## src/rtl/loader_pkg.sv

```systemverilog
// Shared types and constants for the IMEM boot loader.
//   state_e    : loader FSM states
//   WORD_BYTES : bytes per IMEM word
//   HDR_BYTES  : header length for the default 16-bit word count
//   hdr_bytes(): header length for an arbitrary count width
package loader_pkg;

    typedef enum logic [1:0] {
        HDR   = 2'd0,
        DATA  = 2'd1,
        WRITE = 2'd2,
        DONE  = 2'd3
    } state_e;

    localparam int unsigned WORD_BYTES = 4;
    localparam int unsigned DEF_CNT_W  = 16;
    localparam int unsigned HDR_BYTES  = DEF_CNT_W / 8;

    function automatic int unsigned hdr_bytes(input int unsigned cnt_w);
        return cnt_w / 8;
    endfunction

endpackage

```

## src/rtl/imem_loader_if.sv

```systemverilog
// Byte-stream input and IMEM write port of the boot loader.
//   rx_data/rx_valid/rx_ready : host byte link (valid/ready)
//   im_we/im_addr/im_wdata    : IMEM write port
// master: the loader side; slave: host link producer and IMEM.
interface imem_loader_if #(
    parameter int unsigned ADDR_W = 8
);
    logic [7:0]        rx_data;
    logic              rx_valid;
    logic              rx_ready;
    logic              im_we;
    logic [ADDR_W-1:0] im_addr;
    logic [31:0]       im_wdata;

    modport master (
        input  rx_data,
        input  rx_valid,
        output rx_ready,
        output im_we,
        output im_addr,
        output im_wdata
    );

    modport slave (
        output rx_data,
        output rx_valid,
        input  rx_ready,
        input  im_we,
        input  im_addr,
        input  im_wdata
    );
endinterface

```

## src/rtl/byte_assembler.sv

```systemverilog
// MSB-first byte shift register with a wrapping byte counter.
//   clk, rst  : clock, synchronous active-high reset
//   clear_i   : zero word and counter (wins over shift_i)
//   shift_i   : shift byte_i into the low end
//   byte_i    : incoming byte
//   word_o    : assembled word (registered)
//   full_o_c  : combinational; this shift completes the word
module byte_assembler #(
    parameter int unsigned BYTES = 4
) (
    input  logic               clk,
    input  logic               rst,
    input  logic               clear_i,
    input  logic               shift_i,
    input  logic [7:0]         byte_i,
    output logic [8*BYTES-1:0] word_o,
    output logic               full_o_c
);

    localparam int unsigned W  = 8 * BYTES;
    localparam int unsigned CW = (BYTES > 1) ? $clog2(BYTES) : 1;

    logic [CW-1:0] cnt_q, cnt_d;
    logic [W-1:0]  word_q, word_d;

    // Next word/count; counter wraps on the last byte so no clear is needed between words
    always_comb begin
        cnt_d    = cnt_q;
        word_d   = word_q;
        full_o_c = shift_i && (cnt_q == CW'(BYTES - 1));
        if (clear_i) begin
            cnt_d  = '0;
            word_d = '0;
        end else if (shift_i) begin
            word_d = W'({word_q, byte_i});
            cnt_d  = full_o_c ? '0 : cnt_q + CW'(1);
        end
    end

    // State registers
    always_ff @(posedge clk) begin
        if (rst) begin
            cnt_q  <= '0;
            word_q <= '0;
        end else begin
            cnt_q  <= cnt_d;
            word_q <= word_d;
        end
    end

    assign word_o = word_q;

endmodule

```

## src/rtl/imem_loader.sv

```systemverilog
// Boot-time IMEM writer: receives a word-count header then big-endian
// words over a byte stream, writes them to IMEM from address 0 and holds
// the CPU until the image is complete.
//   clk, rst     : clock, synchronous active-high reset
//   bus          : byte link in, IMEM write port out
//   start        : reload request, honoured only in DONE
//   cpu_hold     : holds PC/pipeline while 1
//   load_done    : image fully loaded
//   err_overflow : sticky, image exceeded IMEM capacity
module imem_loader
    import loader_pkg::*;
#(
    parameter int unsigned ADDR_W = 8,
    parameter int unsigned CNT_W  = 16
) (
    input  logic                 clk,
    input  logic                 rst,
    imem_loader_if.master        bus,
    input  logic                 start,
    output logic                 cpu_hold,
    output logic                 load_done,
    output logic                 err_overflow
);

    localparam int unsigned HDR_B    = hdr_bytes(CNT_W);
    localparam logic [63:0] CAPACITY = 64'(1) << ADDR_W;

    state_e            state_q, state_d;
    logic [CNT_W-1:0]  widx_q, widx_d;
    logic [ADDR_W-1:0] im_addr_q, im_addr_d;
    logic              im_we_q, im_we_d;
    logic              rx_ready_q, rx_ready_d;
    logic              cpu_hold_q, cpu_hold_d;
    logic              load_done_q, load_done_d;
    logic              err_q, err_d;

    logic              fire;
    logic              reload;
    logic              hdr_full_c, dat_full_c;
    logic [8*HDR_B-1:0] hdr_word;
    logic [31:0]       dat_word;
    logic [CNT_W-1:0]  n_next;
    logic              ovf;
    logic              last_word;

    assign fire   = bus.rx_valid && rx_ready_q;
    assign reload = (state_q == DONE) && start;

    // Header count assembler; it keeps N for the rest of the load
    byte_assembler #(.BYTES(HDR_B)) u_hdr (
        .clk      (clk),
        .rst      (rst),
        .clear_i  (reload),
        .shift_i  (fire && (state_q == HDR)),
        .byte_i   (bus.rx_data),
        .word_o   (hdr_word),
        .full_o_c (hdr_full_c)
    );

    // Data word assembler; its register doubles as the IMEM write data
    byte_assembler #(.BYTES(WORD_BYTES)) u_dat (
        .clk      (clk),
        .rst      (rst),
        .clear_i  (reload),
        .shift_i  (fire && (state_q == DATA)),
        .byte_i   (bus.rx_data),
        .word_o   (dat_word),
        .full_o_c (dat_full_c)
    );

    // Count value including the byte being accepted now, for the N==0 decision
    assign n_next    = CNT_W'({hdr_word, bus.rx_data});
    assign ovf       = 64'(widx_q) >= CAPACITY;
    assign last_word = (widx_q + CNT_W'(1)) == CNT_W'(hdr_word);

    // Next-state and next-output logic
    always_comb begin
        state_d   = state_q;
        widx_d    = widx_q;
        im_addr_d = im_addr_q;
        err_d     = err_q;
        im_we_d   = 1'b0;

        case (state_q)
            HDR: begin
                if (hdr_full_c) begin
                    state_d = (n_next == '0) ? DONE : DATA;
                end
            end
            DATA: begin
                if (dat_full_c) begin
                    state_d = WRITE;
                    // Out-of-range words are consumed but never written; address holds
                    if (ovf) begin
                        err_d = 1'b1;
                    end else begin
                        im_we_d   = 1'b1;
                        im_addr_d = ADDR_W'(widx_q);
                    end
                end
            end
            WRITE: begin
                widx_d  = widx_q + CNT_W'(1);
                state_d = last_word ? DONE : DATA;
            end
            DONE: begin
                if (start) begin
                    state_d   = HDR;
                    widx_d    = '0;
                    im_addr_d = '0;
                    err_d     = 1'b0;
                end
            end
            default: begin
                state_d = HDR;
            end
        endcase

        // Registered outputs track the state being entered
        rx_ready_d  = (state_d == HDR) || (state_d == DATA);
        cpu_hold_d  = (state_d != DONE);
        load_done_d = (state_d == DONE);
    end

    // State and output registers
    always_ff @(posedge clk) begin
        if (rst) begin
            state_q     <= HDR;
            widx_q      <= '0;
            im_addr_q   <= '0;
            im_we_q     <= 1'b0;
            rx_ready_q  <= 1'b1;
            cpu_hold_q  <= 1'b1;
            load_done_q <= 1'b0;
            err_q       <= 1'b0;
        end else begin
            state_q     <= state_d;
            widx_q      <= widx_d;
            im_addr_q   <= im_addr_d;
            im_we_q     <= im_we_d;
            rx_ready_q  <= rx_ready_d;
            cpu_hold_q  <= cpu_hold_d;
            load_done_q <= load_done_d;
            err_q       <= err_d;
        end
    end

    assign bus.rx_ready = rx_ready_q;
    assign bus.im_we    = im_we_q;
    assign bus.im_addr  = im_addr_q;
    assign bus.im_wdata = dat_word;
    assign cpu_hold     = cpu_hold_q;
    assign load_done    = load_done_q;
    assign err_overflow = err_q;

endmodule

```

## src/flat_wrapper.sv

```systemverilog
// flat-port wrapper written by rule: the top's interface ports become plain ports
module imem_loader_flat import loader_pkg::*;
#(
    parameter int unsigned ADDR_W = 8,
    parameter int unsigned CNT_W  = 16
)
  (clk, rst, start, cpu_hold, load_done, err_overflow, bus_rx_data, bus_rx_valid, bus_rx_ready, bus_im_we, bus_im_addr, bus_im_wdata);
  imem_loader_if #(.ADDR_W(ADDR_W)) bus_i ();
  input  logic clk;
  input  logic rst;
  input  logic start;
  output logic cpu_hold;
  output logic load_done;
  output logic err_overflow;
  input wire logic [$bits(bus_i.rx_data)-1:0] bus_rx_data;
  input wire logic [$bits(bus_i.rx_valid)-1:0] bus_rx_valid;
  output wire logic [$bits(bus_i.rx_ready)-1:0] bus_rx_ready;
  output wire logic [$bits(bus_i.im_we)-1:0] bus_im_we;
  output wire logic [$bits(bus_i.im_addr)-1:0] bus_im_addr;
  output wire logic [$bits(bus_i.im_wdata)-1:0] bus_im_wdata;
  assign bus_i.rx_data = bus_rx_data;
  assign bus_i.rx_valid = bus_rx_valid;
  assign bus_rx_ready = bus_i.rx_ready;
  assign bus_im_we = bus_i.im_we;
  assign bus_im_addr = bus_i.im_addr;
  assign bus_im_wdata = bus_i.im_wdata;
  imem_loader #(.ADDR_W(ADDR_W), .CNT_W(CNT_W)) u_core (.clk(clk), .rst(rst), .bus(bus_i), .start(start), .cpu_hold(cpu_hold), .load_done(load_done), .err_overflow(err_overflow));
endmodule
```

## config.mk

```make
export PLATFORM = ihp-sg13g2
export DESIGN_NAME = imem_loader_flat
export DESIGN_NICKNAME = d
export VERILOG_FILES = /design/src/rtl/loader_pkg.sv /design/src/rtl/imem_loader_if.sv /design/src/rtl/byte_assembler.sv /design/src/rtl/imem_loader.sv /design/src/flat_wrapper.sv
export SDC_FILE = /design/constraint.sdc
export NUM_CORES = 1
export LEC_CHECK = 0
export ABC_CLOCK_PERIOD_IN_PS = 2190
export BUFFER_PORTS_ARGS = -buffer_cell sg13g2_buf_2
export CAP_MARGIN = 40
export CORE_MARGIN = 17
export CORE_UTILIZATION = 42
export CTS_CLUSTER_DIAMETER = 30
export DETAILED_ROUTE_END_ITERATION = 8
export MAX_ROUTING_LAYER = Metal4
export PLACE_DENSITY_LB_ADDON = 0.08
export SLEW_MARGIN = 20
export SYNTH_ARGS = -nofsm -noshare
export SYNTH_HDL_FRONTEND = slang
export SYNTH_HIERARCHICAL = 1
export SYNTH_SLANG_ARGS = --single-unit
```

## constraint.sdc

```tcl
create_clock -name clk -period 2.19 [get_ports clk]
set_clock_uncertainty 0.1 [all_clocks]
set_input_delay 0.3285 -clock clk [delete_from_list [all_inputs] [get_ports clk]]
set_output_delay 0.3285 -clock clk [all_outputs]
set_load 0.03 [all_outputs]
```

==> results by group <==
GRT
  – Metal2 GRT Util: 0.162
  – Total GRT Usage: 0.0962
  – Most Used Layer, Global Route: Metal2
  – Grt ovf: 0
  – GRT Metal4 Usage: 0.000293
  – GRT Metal3 Usage: 0.119
  – Largest net degree at the start of global routing: 17
  – First-pass GRT wire length: 24600 microns
  – Vias in the first global route: 3973
  – Antenna violations before repair: 0

Clock tree
  – Depth of the CTS H-tree: 4
  – Longest Clk Path Bufs: 2
  – CTS tree: done
  – Root buf cell: buf_8
  – Clk sinks: 82
  – Clock Latency Late Sink: 290 ps
  – CTS resizes: 0
  – Post CTS Setup Buffer Count: 0
  – CTS buffer count: 17
  – Clk slew on worst S/H paths: 30 ps
  – Hold Buf Count CTS: 0

Route
  – Routed WL: 15300 microns
  – Post-route ant nets: 0
  – Starting DRT DRC Count: 132
  – Routed via count: 3690
  – First-pass DRT Iterations: 4
  – Vias per inst: 5.52
  – Number of remaining DRC errors: 0
  – WL/cell: 22.8 microns

Pwr
  – Overall Power: 3.84 mW
  – P_leak: 614 nW
  – Power per cell area: 384 nW/um^2
  – Peak supply drop: 15.5 mV

Timing
  – Final Hold Vio Count: 0
  – Worst-Margin Slew: 425 ps
  – Setup violations, final: 0
  – Unrepaired setup endpoints after global routing: false
  – Max Slew Vio Count: 0
  – Final Cycle Share: 0.763
  – Setup Total Neg Slack: 0 ps
  – Final hold slack: 133 ps
  – Worst slew margin: 0.831
  – Max-fanout violation count: 1
  – Fmax: 0.598 GHz
  – Crit path time final: 1670 ps

Synth
  – Top cells by area, synth: dfrbpq_1 (48%), nand2b_1 (6.5%), a21oi_2 (6.4%)
  – Synth top cells by count: dfrbpq_1 (82), nand2_1 (60), nand2b_1 (60), a21oi_1 (57), a21oi_2 (37)
  – Xor and xnor area share after synthesis: 0.0346
  – Count leader, synth: dfrbpq_1
  – Synthesized flop and latch total: 82
  – Post-synthesis compound-gate area fraction: 0.153
  – Sequential-to-total area share from yosys stat: 0.479
  – Simple-gate area share of the yosys netlist: 0.240
  – Dominant cell type by area after synthesis: dfrbpq_1
  – Synth Flop Type: dfrbpq_1
  – Main combinational cell family by area after synthesis: simple AND/OR/NAND/NOR gates
  – Top cell type's share of synthesized area: 0.479
  – Mux contribution to synthesized area: 0.00865
  – Syn Inst Count: 498
  – Mapped Avg Cell Area: 16.8 sq um
  – Syn Std Cell Area: 8390 sq um
  – Post-synth cell types: 34
  – Warnings, synthesis: 6

Place
  – Hpwl dp: 11900 microns
  – Port Buf Inserts: 56
  – Placed cell count: 638
  – Routability cong.: 0.585

Floorplanning
  – Die Ht: 175 microns
  – Site row count: 36
  – Die X: 175 microns
  – Full die area: 30700 sq um
  – # Taps: 0
  – I/O pins: 57
  – Initial cell density of the core: 0.438
  – Core area: 19100 sq um

Layout
  – Layout Cells excl Fill: 669
  – Syn-to-layout area delta: 19.1%
  – Nets: 669
  – Share of cells above drive strength 1: 0.176
  – N_diodes: 0
  – Fill cells: 1123
  – Post-layout util: 0.522

Setup path
  – Startpoint Class: flop
  – Critical path endpoint category: flop
  – Worst path bufs/invs: 1
  – Crit path max-delay family: simple AND/OR/NAND/NOR gates
  – Slowest stage delay, CP: 300 ps
  – WP data arrival: 1740 ps
  – WS Path Type: reg -> reg
  – CP Max Fanout: 8
  – WP data required: 2260 ps
  – Worst-path cell chain: buf_1, nand3_1, o21ai_1, nand4_1, nor3_1, and4_2, a21o_1
  – Slowest stage cell, crit path: nand3_1

Outcome
  – Failing checks: fanout limit
  – Status: finished, violations left

Min path
  – Min-Delay Path Class: in -> reg

Job
  – Max-cap violations: 0
==> flip-flops by register name (all words and copies together) (netlist names) <==
register and flops:
u_core/cpu_hold 1, u_core/err_overflow 1, u_core/u_hdr/word_o 16, u_core/u_dat/cnt_q 2, u_core/state_q 2, u_core/load_done 1
u_core/u_dat/word_o 32, u_core/u_hdr/cnt_q 1, u_core/bus.rx_ready 1, u_core/bus.im_we 1, u_core/widx_q 16, u_core/bus.im_addr 8
==> layout make-up <==
cell class / count / area [sq um] / area share
tie: 82 / 595 / 0.0596
sequential: 82 / 4020 / 0.402
clock inverter: 14 / 76.2 / 0.00763
multi-input combinational: 362 / 3660 / 0.367
inverter: 15 / 81.6 / 0.00817
clock buffer: 17 / 749 / 0.0750
timing repair buffer: 97 / 807 / 0.0808
==> power by group <==
group | total, mW | switching [mW] | internal [mW]
Combinational | 0.148 | 0.0875 | 0.0601
Clock | 1.62 | 0.508 | 1.11
Sequential | 2.07 | 0.0185 | 2.05
Total | 3.84 | 0.614 | 3.22
==> cells in the final DEF, fill, tap and decap left out, types with 5 or more instances in the layout <==
cell type / netlist / final
nand3_1: 16 / 16
xor2_1: 5 / 5
buf_2: 5 / 57
nor3_1: 12 / 12
xnor2_1: 15 / 15
nand2b_1: 60 / 60
nor4_1: 8 / 8
a21oi_1: 57 / 57
and3_1: 7 / 7
a21oi_2: 37 / 37
nor2b_1: 7 / 7
inv_1: 15 / 29
buf_16: 4 / 16
and2_1: 8 / 8
nand2_1: 60 / 60
nor2_1: 14 / 14
o21ai_1: 15 / 15
buf_1: 14 / 40
nand4_1: 10 / 10
dfrbpq_1: 82 / 82
tiehi: 3 / 82
==> layer usage <==
layer / vias up / routed length (microns)
Metal1: 2009 / -
Metal2: 1631 / 7670
Metal3: 50 / 7320
Metal4: 0 / 289
Metal5: - / 0
==> worst register-to-register path, stage delays in order, from the launching register on <==
cell and delay [ps]:
dfrbpq_1 230, buf_1 160, nand3_1 300, o21ai_1 170
nand4_1 140, nor3_1 110, and4_2 230, a21o_1 110
==> logic make-up (layout without fill, tap and decap cells) <==
family,after synthesis,count (layout)
AND/OR/NAND/NOR,221,221
AO/OA/AOI/OAI,117,117
flip-flops,82,82
buffers and inverters,51,143
XOR/XNOR,20,20
multiplexers,4,4
other,3,82
==> through the flow <==
step	setup WS [ps]	instance area (sq um)
after floorplan	433	8960
after global placement	476	9160
after detailed placement	480	9160
after CTS	520	9990
after global routing	305	9990
final	519	9990
==> worst paths after layout <==
path,startpoint,end,slack [ps],depth (start not counted)
max,u_core/widx_q[1],u_core/load_done,520,7
min,bus_rx_data[0],u_core/u_dat/word_o[0],130,3
max reg2reg,u_core/widx_q[1],u_core/load_done,520,7
min reg2reg,u_core/err_overflow,u_core/err_overflow,180,2
No activity file was read; power rests on OpenSTA's default activity.
